### src/rtl/seven_segment_field_pkg.sv
// Shared segment type and glyph ROM for the seven-segment field renderer.
package seg_pkg;

  // One bit per segment: bit 0 = a, bit 1 = b, ... bit 6 = g.
  typedef logic [6:0] seg_t;

  localparam seg_t SEG_BLANK = '0;

  // Glyph ROM: code -> lit segments; codes 10..15 only render when hex_en is set.
  function automatic seg_t glyph_segs(input logic [3:0] code, input logic hex_en);
    seg_t s;
    case (code)
      4'h0: s = 7'b0111111;
      4'h1: s = 7'b0000110;
      4'h2: s = 7'b1011011;
      4'h3: s = 7'b1001111;
      4'h4: s = 7'b1100110;
      4'h5: s = 7'b1101101;
      4'h6: s = 7'b1111101;
      4'h7: s = 7'b0000111;
      4'h8: s = 7'b1111111;
      4'h9: s = 7'b1101111;
      4'hA: s = hex_en ? 7'b1110111 : SEG_BLANK;
      4'hB: s = hex_en ? 7'b1111100 : SEG_BLANK;
      4'hC: s = hex_en ? 7'b0111001 : SEG_BLANK;
      4'hD: s = hex_en ? 7'b1011110 : SEG_BLANK;
      4'hE: s = hex_en ? 7'b1111001 : SEG_BLANK;
      default: s = hex_en ? 7'b1110001 : SEG_BLANK;
    endcase
    return s;
  endfunction

endpackage

### src/rtl/seven_segment_field_glyph_hit.sv
// Combinational test of a glyph-local offset against the lit segments of a code.
module seg_glyph_hit
  import seg_pkg::*;
#(
  parameter int SEG_T  = 20,
  parameter int DIG_W  = 80,
  parameter int DIG_H  = 140,
  parameter bit HEX_EN = 1'b0
) (
  input  logic [10:0] ox,
  input  logic [10:0] oy,
  input  logic [3:0]  code,
  output logic        hit
);

  localparam int          M       = (DIG_H - SEG_T) / 2;
  localparam logic [10:0] THICK   = 11'(SEG_T);
  localparam logic [10:0] R_EDGE  = 11'(DIG_W - SEG_T);
  localparam logic [10:0] B_EDGE  = 11'(DIG_H - SEG_T);
  localparam logic [10:0] MID     = 11'(M);
  localparam logic [10:0] MID_END = 11'(M + SEG_T);

  seg_t region;
  seg_t segs;

  // Which segment regions contain the offset, masked by the glyph pattern.
  always_comb begin
    region    = SEG_BLANK;
    region[0] = oy < THICK;
    region[1] = (ox >= R_EDGE) && (oy < MID_END);
    region[2] = (ox >= R_EDGE) && (oy >= MID);
    region[3] = oy >= B_EDGE;
    region[4] = (ox < THICK) && (oy >= MID);
    region[5] = (ox < THICK) && (oy < MID_END);
    region[6] = (oy >= MID) && (oy < MID_END);
    segs      = glyph_segs(code, HEX_EN);
    hit       = |(segs & region);
  end

endmodule

### src/rtl/seven_segment_field.sv
// Two-stage raster renderer for a row of scalable seven-segment digits.
module seven_segment_field
  import seg_pkg::*;
#(
  parameter int NUM_DIGITS   = 4,
  parameter int SEG_T        = 20,
  parameter int DIG_W        = 80,
  parameter int DIG_H        = 140,
  parameter int GAP          = 20,
  parameter int X0           = 0,
  parameter int Y0           = 0,
  parameter int HEX_EN       = 0,
  parameter int BLINK_FRAMES = 30
) (
  input  logic                                              clk,
  input  logic                                              rst_n,
  input  logic                                              frame_start,
  input  logic [9:0]                                        sx,
  input  logic [9:0]                                        sy,
  input  logic                                              upd_valid,
  output logic                                              upd_ready,
  input  logic [4*NUM_DIGITS-1:0]                           upd_digits,
  input  logic [NUM_DIGITS-1:0]                             upd_blink,
  input  logic                                              lz_en,
  output logic                                              pixel_on,
  output logic [(NUM_DIGITS > 1 ? $clog2(NUM_DIGITS) : 1)-1:0] pixel_digit
);

  localparam int DW    = (NUM_DIGITS > 1) ? $clog2(NUM_DIGITS) : 1;
  localparam int PITCH = DIG_W + GAP;
  localparam int BW    = (BLINK_FRAMES > 1) ? $clog2(BLINK_FRAMES) : 1;
  localparam logic [BW-1:0] CNT_LAST = BW'(BLINK_FRAMES - 1);

  logic [4*NUM_DIGITS-1:0] active_digits, pend_digits;
  logic [NUM_DIGITS-1:0]   active_blink, pend_blink;
  logic                    pend_full;
  logic [BW-1:0]           frame_cnt;
  logic                    blink_on;

  assign upd_ready = ~pend_full;

  // Double buffer: accept into the pending slot, promote only at frame start.
  always_ff @(posedge clk) begin
    if (!rst_n) begin
      active_digits <= '0;
      active_blink  <= '0;
      pend_digits   <= '0;
      pend_blink    <= '0;
      pend_full     <= 1'b0;
    end else if (frame_start && pend_full) begin
      active_digits <= pend_digits;
      active_blink  <= pend_blink;
      pend_full     <= 1'b0;
    end else if (upd_valid && !pend_full) begin
      pend_digits <= upd_digits;
      pend_blink  <= upd_blink;
      pend_full   <= 1'b1;
    end
  end

  // Frame counter drives the blink half-period.
  always_ff @(posedge clk) begin
    if (!rst_n) begin
      frame_cnt <= '0;
      blink_on  <= 1'b1;
    end else if (frame_start) begin
      if (frame_cnt == CNT_LAST) begin
        frame_cnt <= '0;
        blink_on  <= ~blink_on;
      end else begin
        frame_cnt <= frame_cnt + 1'b1;
      end
    end
  end

  // ---------------- stage 1: locate the pixel within the row ----------------
  logic signed [10:0] rx, ry;
  logic               in_c;
  logic [DW-1:0]      idx_c;
  logic [10:0]        ox_c;

  assign rx = 11'({1'b0, sx}) - 11'(X0);
  assign ry = 11'({1'b0, sy}) - 11'(Y0);

  // Constant comparator chain over the digit cells; gaps fall through as misses.
  always_comb begin
    in_c  = 1'b0;
    idx_c = '0;
    ox_c  = '0;
    if (int'(ry) >= 0 && int'(ry) < DIG_H) begin
      for (int unsigned i = 0; i < NUM_DIGITS; i++) begin
        if (int'(rx) >= int'(i) * PITCH && int'(rx) < int'(i) * PITCH + DIG_W) begin
          in_c  = 1'b1;
          idx_c = DW'(i);
          ox_c  = 11'(int'(rx) - int'(i) * PITCH);
        end
      end
    end
  end

  logic          s1_in;
  logic [DW-1:0] s1_idx;
  logic [10:0]   s1_ox, s1_oy;

  // Stage 1 register.
  always_ff @(posedge clk) begin
    if (!rst_n) begin
      s1_in  <= 1'b0;
      s1_idx <= '0;
      s1_ox  <= '0;
      s1_oy  <= '0;
    end else begin
      s1_in  <= in_c;
      s1_idx <= idx_c;
      s1_ox  <= ox_c;
      s1_oy  <= ry;
    end
  end

  // ---------------- stage 2: segment lookup and blanking ----------------
  logic [NUM_DIGITS-1:0] lz_mask;

  // Leading-zero mask scanned from the most significant digit; last digit always shows.
  always_comb begin
    logic seen_nz;
    seen_nz = 1'b0;
    lz_mask = '0;
    for (int unsigned i = 0; i < NUM_DIGITS; i++) begin
      if (active_digits[4*(NUM_DIGITS-1-i) +: 4] != 4'h0) seen_nz = 1'b1;
      lz_mask[i] = lz_en && !seen_nz && (int'(i) != NUM_DIGITS - 1);
    end
  end

  logic [3:0] cur_code;
  logic       cur_blank;
  logic       seg_hit;

  // Select the owning digit's code and blanking state.
  always_comb begin
    cur_code  = 4'h0;
    cur_blank = 1'b0;
    for (int unsigned i = 0; i < NUM_DIGITS; i++) begin
      if (s1_idx == DW'(i)) begin
        cur_code  = active_digits[4*(NUM_DIGITS-1-i) +: 4];
        cur_blank = lz_mask[i] || (!blink_on && active_blink[i]);
      end
    end
  end

  seg_glyph_hit #(
    .SEG_T (SEG_T),
    .DIG_W (DIG_W),
    .DIG_H (DIG_H),
    .HEX_EN(HEX_EN != 0)
  ) u_hit (
    .ox  (s1_ox),
    .oy  (s1_oy),
    .code(cur_code),
    .hit (seg_hit)
  );

  // Stage 2 register: final pixel outputs.
  always_ff @(posedge clk) begin
    if (!rst_n) begin
      pixel_on    <= 1'b0;
      pixel_digit <= '0;
    end else begin
      pixel_on    <= s1_in && !cur_blank && seg_hit;
      pixel_digit <= s1_in ? s1_idx : '0;
    end
  end

endmodule

### config.mk
export PLATFORM = asap7
export DESIGN_NAME = seven_segment_field
export DESIGN_NICKNAME = d
export VERILOG_FILES = /design/src/rtl/seven_segment_field_pkg.sv /design/src/rtl/seven_segment_field_glyph_hit.sv /design/src/rtl/seven_segment_field.sv
export SDC_FILE = /design/constraint.sdc
export NUM_CORES = 1
export LEC_CHECK = 0
export ABC_AREA = 1
export BUFFER_PORTS_ARGS = -buffer_cell BUFx2_ASAP7_75t_R
export CAP_MARGIN = 20
export CORE_MARGIN = 3
export CORE_UTILIZATION = 52
export CORNER = TC
export CTS_BUF_LIST = BUFx2_ASAP7_75t_R
export CTS_CLUSTER_SIZE = 40
export DETAILED_ROUTE_END_ITERATION = 6
export GPL_TIMING_DRIVEN = 0
export PLACE_DENSITY = 0.78
export SYNTH_ARGS = -nofsm -noshare
export SYNTH_HDL_FRONTEND = slang
export SYNTH_SLANG_ARGS = --single-unit
### constraint.sdc
# times in ps, capacitances in fF
create_clock -name clk -period 304 [get_ports clk]
set_input_delay 45.6 -clock clk [delete_from_list [all_inputs] [get_ports clk]]
set_output_delay 45.6 -clock clk [all_outputs]
set_load 2 [all_outputs]
==> results of run 1 <==
[metal layers]
metal | GRT usage | share of wire | vias up
M2 | 0.0876 | 0.37 | 1894
M4 | 0.0204 | 0.093 | 45
M3 | 0.0805 | 0.45 | 142
M6 | 0 | 0 | 0
M7 | 0 | 0 | -
M1 | - | - | 1586
M5 | 0.0315 | 0.086 | 0
[critical path: stages (launching register included)]
cell and delay (ps):
DFFHQNx1 59, BUFx12 33, BUFx3 21, NOR3x1 15
NOR2x1 21, AND2x2 33, NAND2x2 29, INVx3 10
NOR2x1 13, OAI21x1 11, NAND2x1 14, NOR2x1 14
AOI21x1 12
[state kept, by name, indices dropped and copies added (netlist names)]
signal	cells
active_blink	4
active_digits	16
blink_on	1
frame_cnt	5
pend_blink	4
pend_digits	16
pend_full	1
pixel_digit	2
pixel_on	1
s1_idx	2
s1_in	1
s1_ox	5
s1_oy	8
[Yosys cell counts]
| cell type | count |
|---|---|
| AND2x2 | 20 |
| AND3x1 | 16 |
| AND4x1 | 3 |
| AND5x1 | 1 |
| AO21x1 | 17 |
| AOI211x1 | 1 |
| AOI21x1 | 17 |
| BUFx12f | 2 |
| BUFx2 | 15 |
| DFFHQNx1 | 66 |
| INVx1 | 54 |
| INVx11 | 1 |
| INVx2 | 1 |
| INVx3 | 2 |
| INVx8 | 1 |
| NAND2x1 | 74 |
| NAND2x2 | 6 |
| NAND3x1 | 2 |
| NOR2x1 | 40 |
| NOR2x2 | 1 |
| NOR3x1 | 5 |
| OA211x2 | 42 |
| OA21x2 | 4 |
| OAI21x1 | 18 |
| OAI22x1 | 3 |
| OR2x2 | 3 |
| OR3x1 | 11 |
| OR4x1 | 1 |
| XOR2x2 | 1 |
[timing repair]
action,4_1_cts,5_1_grt
setup buffers,1,8
gates cloned,0,0
gates resized for setup,2,3
hold buffers,8,20
endpoints found under the setup margin,1,1
endpoints found under the hold margin,8,20
pin swaps,3,6
[kinds of logic after synthesis]
group | share of synthesized area
AOI/OAI and AO/OA | 0.219
buffers and inverters | 0.0862
and+or+nand+nor | 0.325
xor gates and xnor gates | 0.00306
DFF | 0.367
[final timing paths]
check                   end  depth (start not counted)  slack (ps)       from
max reg2reg        pixel_on                         12           1  s1_idx[0]
min reg2reg  pixel_digit[0]                          2          64      s1_in
max                pixel_on                         12           1  s1_idx[0]
min               pend_full                          2           8  upd_valid
[cells in the final DEF (no fill, tap or decap), types with 4 or more instances in the layout]
| master | count |
|---|---|
| AND2x2 | 20 |
| AND3x1 | 16 |
| AO21x1 | 17 |
| AOI21x1 | 17 |
| BUFx2 | 95 |
| BUFx3 | 8 |
| DFFHQNx1 | 66 |
| INVx1 | 54 |
| NAND2x1 | 71 |
| NAND2x2 | 9 |
| NOR2x1 | 40 |
| NOR3x1 | 5 |
| OA211x2 | 42 |
| OA21x2 | 4 |
| OAI21x1 | 18 |
| OR3x1 | 11 |
[area by class of cell]
| cell class | instances | area share |
|---|---|---|
| timing repair buffer | 80 | 0.0969 |
| clock inverter | 7 | 0.0136 |
| tap | 72 | 0.0338 |
| clock buffer | 9 | 0.0106 |
| buffer | 17 | 0.0251 |
| inverter | 59 | 0.0467 |
| sequential | 66 | 0.310 |
| multi-input combinational | 286 | 0.464 |
[metrics by stage]
stage / instances / instance area, um^2 / utilization
finish: 596 / 62.2 / 0.640
global route: 596 / 62.2 / 0.640
CTS: 568 / 59.9 / 0.617
detailed placement: 543 / 57.7 / 0.594
global placement: 543 / 57.7 / 0.594
floorplan: 428 / 52.4 / -
[where the power goes]
part | switching (uW) | internal, uW
Clock | 103 | 41.9
Combinational | 58.3 | 55.2
Sequential | 12.0 | 272
Total | 173 | 370
==> flow_summary.ini, run 1 <==
[status]
status = finished, final reports clean

[cts]
clk_pin_slew_ps = 37
cts_root_buffer = BUFx2
cts_tree = built
h-tree-depth = 3
clock_latency_ps = 67
cts_max_path_buffers = 2
numCtsBuffers = 9
clkSinkCount = 66

[timing]
relSlewSlack = 0.760
rsz0062_at_grt = yes
max_freq_mhz = 3300
fin_setup_tns_ps = 0
drv_slew = 0
finalWorstSetupSlack_ps = 1.41
setup_viol = 0
min_period_over_period = 0.995
fin_crit_ps = 303
finalHoldViolCount = 0
skew_ps = 7.25
timing.hold.ws_ps = 8.40
tightest_slew_ps = 76.8

[global_routing]
globalRouteOverflowTotal = 0
grt_pass1_vias = 3450
grt_start_max_net_pins = 14
grt_pass1_wl_um = 1540
grt_use_total = 0.0446

[yosys]
syn_inst = 428
syn_area_um2 = 52.4
ys_top_cells_by_area = DFFHQNx1, NAND2x1, OA211x2
synth_cell_types = 29
avgSynthCellArea_um2 = 0.123
synth_warnings = 1
ys_seq_elements = 66
yosys.area.top_type = DFFHQNx1
synth_fp_nets = 473
synth_top_area_share = 0.367
ys_seq_area_frac = 0.367

[power]
ir_worst_vdd_v = 0.00275
p_leak_uw = 0.0541
p_total_uw = 543
p_per_area_mw_per_mm2 = 8730

[route]
wl_m3_um = 423
drtAntennaViolNets = 0
routedWlPerCell_um = 1.58
wl_m2_um = 345
drtIter0Drc = 94
via_per_inst = 6.15
post-route-drc-count = 0
num_vias = 3667
first_pass_iters = 4
wirelength_um = 939
wl_m4_um = 87

[floorplan]
dieWidth_um = 16.0
die_area_um2 = 257
ios = 49
coreArea_um2 = 97.1
rows = 36
start_util = 0.540
die_h_um = 16.0

[setup_path]
critPathRequiredTime_ps = 356
startpoint_type = flip-flop
arrival_ps = 354
crit_fanout = 7
crit_type = flip-flop to flip-flop
critPathCaptureType = flip-flop

[finish]
fillers = 504
drive_above_1_share = 0.378
regArea_um2 = 19.2
finalNetCount = 564
syn2layout_area_growth_pct = 18.6
diodes = 0
multi_input_comb_area_um2 = 28.8

[place]
gp_congestion = 0.551
dp_hpwl_um = 754
pre_cts_ws_ps = -6.32
port_buffers = 43

[flow_run]
cap_viol_max_count = 0

[hold_path]
hold_class = primary input to flip-flop
No activity file was read; power rests on OpenSTA's default activity.
==> run 2: changes to the inputs <==
- REMOVE_ABC_BUFFERS: unset -> 1
==> flow_summary.ini, run 2 (synthesized netlist as in run 1, its figures left out) <==
[power]
p_leak_uw = 0.0541
p_total_uw = 545
p_per_area_mw_per_mm2 = 8860
ir_worst_vdd_v = 0.00339

[floorplan]
rows = 36
ios = 49
start_util = 0.540
die_h_um = 16.0
dieWidth_um = 16.0
coreArea_um2 = 97.1
die_area_um2 = 257

[cts]
clock_latency_ps = 66
clk_pin_slew_ps = 39
clkSinkCount = 66
cts_tree = built
h-tree-depth = 3
cts_max_path_buffers = 2
numCtsBuffers = 9
cts_root_buffer = BUFx2

[flow_run]
cap_viol_max_count = 0

[global_routing]
grt_pass1_wl_um = 1530
grt_use_total = 0.0439
globalRouteOverflowTotal = 0
grt_start_max_net_pins = 51
grt_pass1_vias = 3461

[finish]
final_cells = 585
mostFrequentLayoutCells = BUFx2, NAND2x1, DFFHQNx1
finalNetCount = 553
reg.largest.list = active_digits x16, pend_digits x16, s1_oy x8
final_common_cell = BUFx2
drive_above_1_share = 0.368
diodes = 0
finish.utilization = 0.634
fillers = 494
syn2layout_area_growth_pct = 17.4

[route]
drtAntennaViolNets = 0
num_vias = 3609
via_per_inst = 6.17
first_pass_iters = 4
drtIter0Drc = 57
routedWlPerCell_um = 1.58
wirelength_um = 925
post-route-drc-count = 0

[setup_path]
critPathCaptureType = flip-flop
critPathRequiredTime_ps = 356
crit_fanout = 6
arrival_ps = 353
startpoint_type = flip-flop
rr_worst_depth = 13
regToRegSetupSlack_ps = 2
crit_type = flip-flop to flip-flop

[timing]
max_freq_mhz = 3320
rsz0062_at_grt = yes
min_period_over_period = 0.992
fin_crit_ps = 302
relSlewSlack = 0.568
drv_slew = 0
tightest_slew_ps = 138
finalWorstSetupSlack_ps = 2.43
setup_viol = 0
finalHoldViolCount = 0
skew_ps = 6.33

[place]
gp_congestion = 0.545
dp_hpwl_um = 717
pre_cts_ws_ps = -60.4
port_buffers = 44
place_inst = 531

[hold_path]
hold_class = primary input to flip-flop
hold_depth = 2

[status]
status = finished, final reports clean
-- run 2: layout make-up --
class                           instances  area, um^2  share of cell area
Multi-Input combinational cell        286        28.8               0.469
Clock buffer                            9       0.656              0.0107
Timing Repair Buffer                   86        7.10               0.115
Sequential cell                        66        19.3               0.313
Inverter                               59        2.90              0.0472
Tap cell                               72        2.10              0.0341
Clock inverter                          7       0.656              0.0107
-- run 2: repair_timing --
action,CTS,global route
hold buffers,8,17
pin swaps,4,6
resized for setup,3,2
setup endpoints to repair,1,1
hold endpoints to repair,8,17
setup buffers,8,5
-- run 2: worst paths after layout --
path / endpoint / startpoint
hold reg to reg: pixel_digit[0] / s1_in
setup / recovery: pixel_on / s1_idx[1]
hold / removal: pend_full / upd_valid
setup reg to reg: pixel_on / s1_idx[1]
-- run 2: per-stage QoR --
| step | instance area (um^2) | hold slack [ps] | TNS (ps) |
|---|---|---|---|
| after global placement | 56.1 | 67.6 | -279 |
| after floorplan | 50.8 | 51.6 | -37.5 |
| final | 61.5 | 7.10 | 0 |
| after global routing | 61.5 | 0.707 | -9.81 |
| after CTS | 59.7 | 2.84 | 0 |
| after detailed placement | 56.9 | 67.8 | -60.4 |
-- run 2: critical path, stage by stage, from the launching register on --
cell,delay (ps)
DFFHQNx2,63
BUFx6f,27
INVx11,11
NAND2x2,19
INVx3,10
NAND2x2,11
OAI21x1,30
NAND2x2,40
INVx3,11
NOR2x1,13
OAI21x1,12
NAND2x1,13
NOR2x1,12
AOI21x1,12
-- run 2: layer usage --
metal,part of all wire,routed length (um),up-vias,global-route usage
M1,-,-,1564,-
M2,0.37,342,1877,0.0865
M3,0.47,434,124,0.0829
M4,0.075,69,44,0.0171
M5,0.083,77,0,0.0289
M6,0,0,0,0
M7,0,0,-,0
-- run 2: report_power, final --
| part | switching, uW | internal, uW | total [uW] |
|---|---|---|---|
| clock | 105 | 42.7 | 148 |
| combinational | 57.6 | 55.7 | 113 |
| sequential | 11.6 | 272 | 284 |
| total | 175 | 371 | 545 |
==> run 3: changes to the inputs <==
- PLACE_DENSITY: 0.78 -> 0.77
==> flow_summary.ini, run 3 (synthesized netlist as in run 1, its figures left out) <==
[route]
drtAntennaViolNets = 0
wl_m3_um = 423
wl_m2_um = 340
via_per_inst = 6.31
num_vias = 3591
drtIter0Drc = 57
wirelength_um = 925
routedWlPerCell_um = 1.63
first_pass_iters = 4
wl_m4_um = 71
post-route-drc-count = 0

[global_routing]
grt_pass1_wl_um = 1490
globalRouteOverflowTotal = 0
grt_start_max_net_pins = 51
grt_use_total = 0.0432
grt_pass1_vias = 3394

[cts]
numCtsBuffers = 9
cts_tree = built
clock_latency_ps = 64
cts_max_path_buffers = 2
h-tree-depth = 3
clk_pin_slew_ps = 37
cts_root_buffer = BUFx2
clkSinkCount = 66

[floorplan]
die_area_um2 = 257
rows = 36
ios = 49
die_h_um = 16.0
coreArea_um2 = 97.1
start_util = 0.540
dieWidth_um = 16.0

[setup_path]
startpoint_type = flip-flop
critPathCaptureType = flip-flop
path_buf_inv = 5
regToRegSetupSlack_ps = 4
cpPeakStageDelay_ps = 67
worst_path_max_delay_cell = DFFHQNx2
cp_top_family = buffers and inverters
crit_fanout = 6
path_cells = BUFx6f > INVx8 > NAND2x2 > INVx3 > NAND2x2 > OAI21x1 > BUFx6f > BUFx3 > AOI21x1 > NOR2x1 > OAI21x1 > NOR2x1 > AOI21x1
r2r_end = pixel_on
crit_cells = 13
r2r-start = s1_idx[0]
crit_type = flip-flop to flip-flop
critPathRequiredTime_ps = 355
arrival_ps = 350
rr_worst_depth = 13

[timing]
timing.hold.ws_ps = 6.95
skew_ps = 6.10
finalHoldViolCount = 0
rsz0062_at_grt = yes
relSlewSlack = 0.546
drv_slew = 0
setup_viol = 0
tightest_slew_ps = 145
min_period_over_period = 0.986
max_freq_mhz = 3340
fin_crit_ps = 300
fin_setup_tns_ps = 0

[finish]
reg.largest.list = active_digits x16, pend_digits x16, s1_oy x8
drive_above_1_share = 0.346
multi_input_comb_area_um2 = 28.8
finalNetCount = 537
regArea_um2 = 19.3
mostFrequentLayoutCells = NAND2x1, DFFHQNx1, BUFx2
final_cells = 569
fillers = 557
finish.utilization = 0.622
final_common_cell = NAND2x1
stdcell_area_um2 = 60.4
diodes = 0
syn2layout_area_growth_pct = 15.2

[power]
p_per_area_mw_per_mm2 = 8820
p_leak_uw = 0.0534
ir_worst_vdd_v = 0.00314

[place]
gp_congestion = 0.545
place_area_um2 = 56.9
dp_hpwl_um = 721
port_buffers = 44
place_inst = 531

[hold_path]
hold_depth = 2
hold_path_end = pend_digits[9]
hold_class = primary input to flip-flop
worstHoldStart = upd_digits[9]

[status]
status = finished, final reports clean

[flow_run]
cap_viol_max_count = 0
==> run 3: changes by cell type in the layout (fill, tap and decap cells not counted), moves of 2 or more <==
cell    change
INVx2       +3
INVx3       -2
BUFx2      -17
INVx6       -2
BUFx6f      +2
==> run 3: layout make-up <==
type | count | area share
Multi-Input combinational cell | 286 | 0.478
Sequential cell | 66 | 0.319
Timing Repair Buffer | 70 | 0.100
Inverter | 59 | 0.0481
Tap cell | 72 | 0.0348
Clock buffer | 9 | 0.0109
Clock inverter | 7 | 0.00894
==> run 3: timing repair <==
item / CTS / global route
gates resized for setup: 2 / 7
endpoints found under the hold margin: 8 / 0
setup endpoints to repair: 1 / 1
hold buffers: 8 / 0
pin swaps: 0 / 13
setup buffers: 7 / 7
==> run 3: worst max path at each step <==
stage | start | to
2_1_floorplan | s1_idx[1] | pixel_on
3_3_place_gp | s1_idx[1] | pixel_on
3_5_place_dp | s1_idx[1] | pixel_on
4_1_cts | s1_idx[1] | pixel_on
5_1_grt | s1_idx[0] | pixel_on
6_report | s1_idx[0] | pixel_on
==> run 3: layer usage <==
layer  GRT usage  vias to the layer above  share of wire
M1             -                     1532              -
M2        0.0836                     1898           0.37
M3        0.0795                      123           0.46
M4        0.0188                       38          0.077
M5        0.0308                        0          0.097
M6             0                        0              0
M7             0                        -              0
==> run 3: power breakdown <==
| group | switching, uW | internal (uW) | leakage [uW] |
|---|---|---|---|
| Combinational | 56.7 | 53.7 | 0.0373 |
| Sequential | 11.8 | 273 | 0.0149 |
| Clock | 98.6 | 39.3 | 0.00120 |
==> run 3: stage by stage <==
stage	total power (uW)	setup WS (ps)
after floorplan	378	-37.5
after global placement	398	-56.7
after detailed placement	401	-58.8
after CTS	533	0.783
after global routing	550	-8.10
final	533	4.26
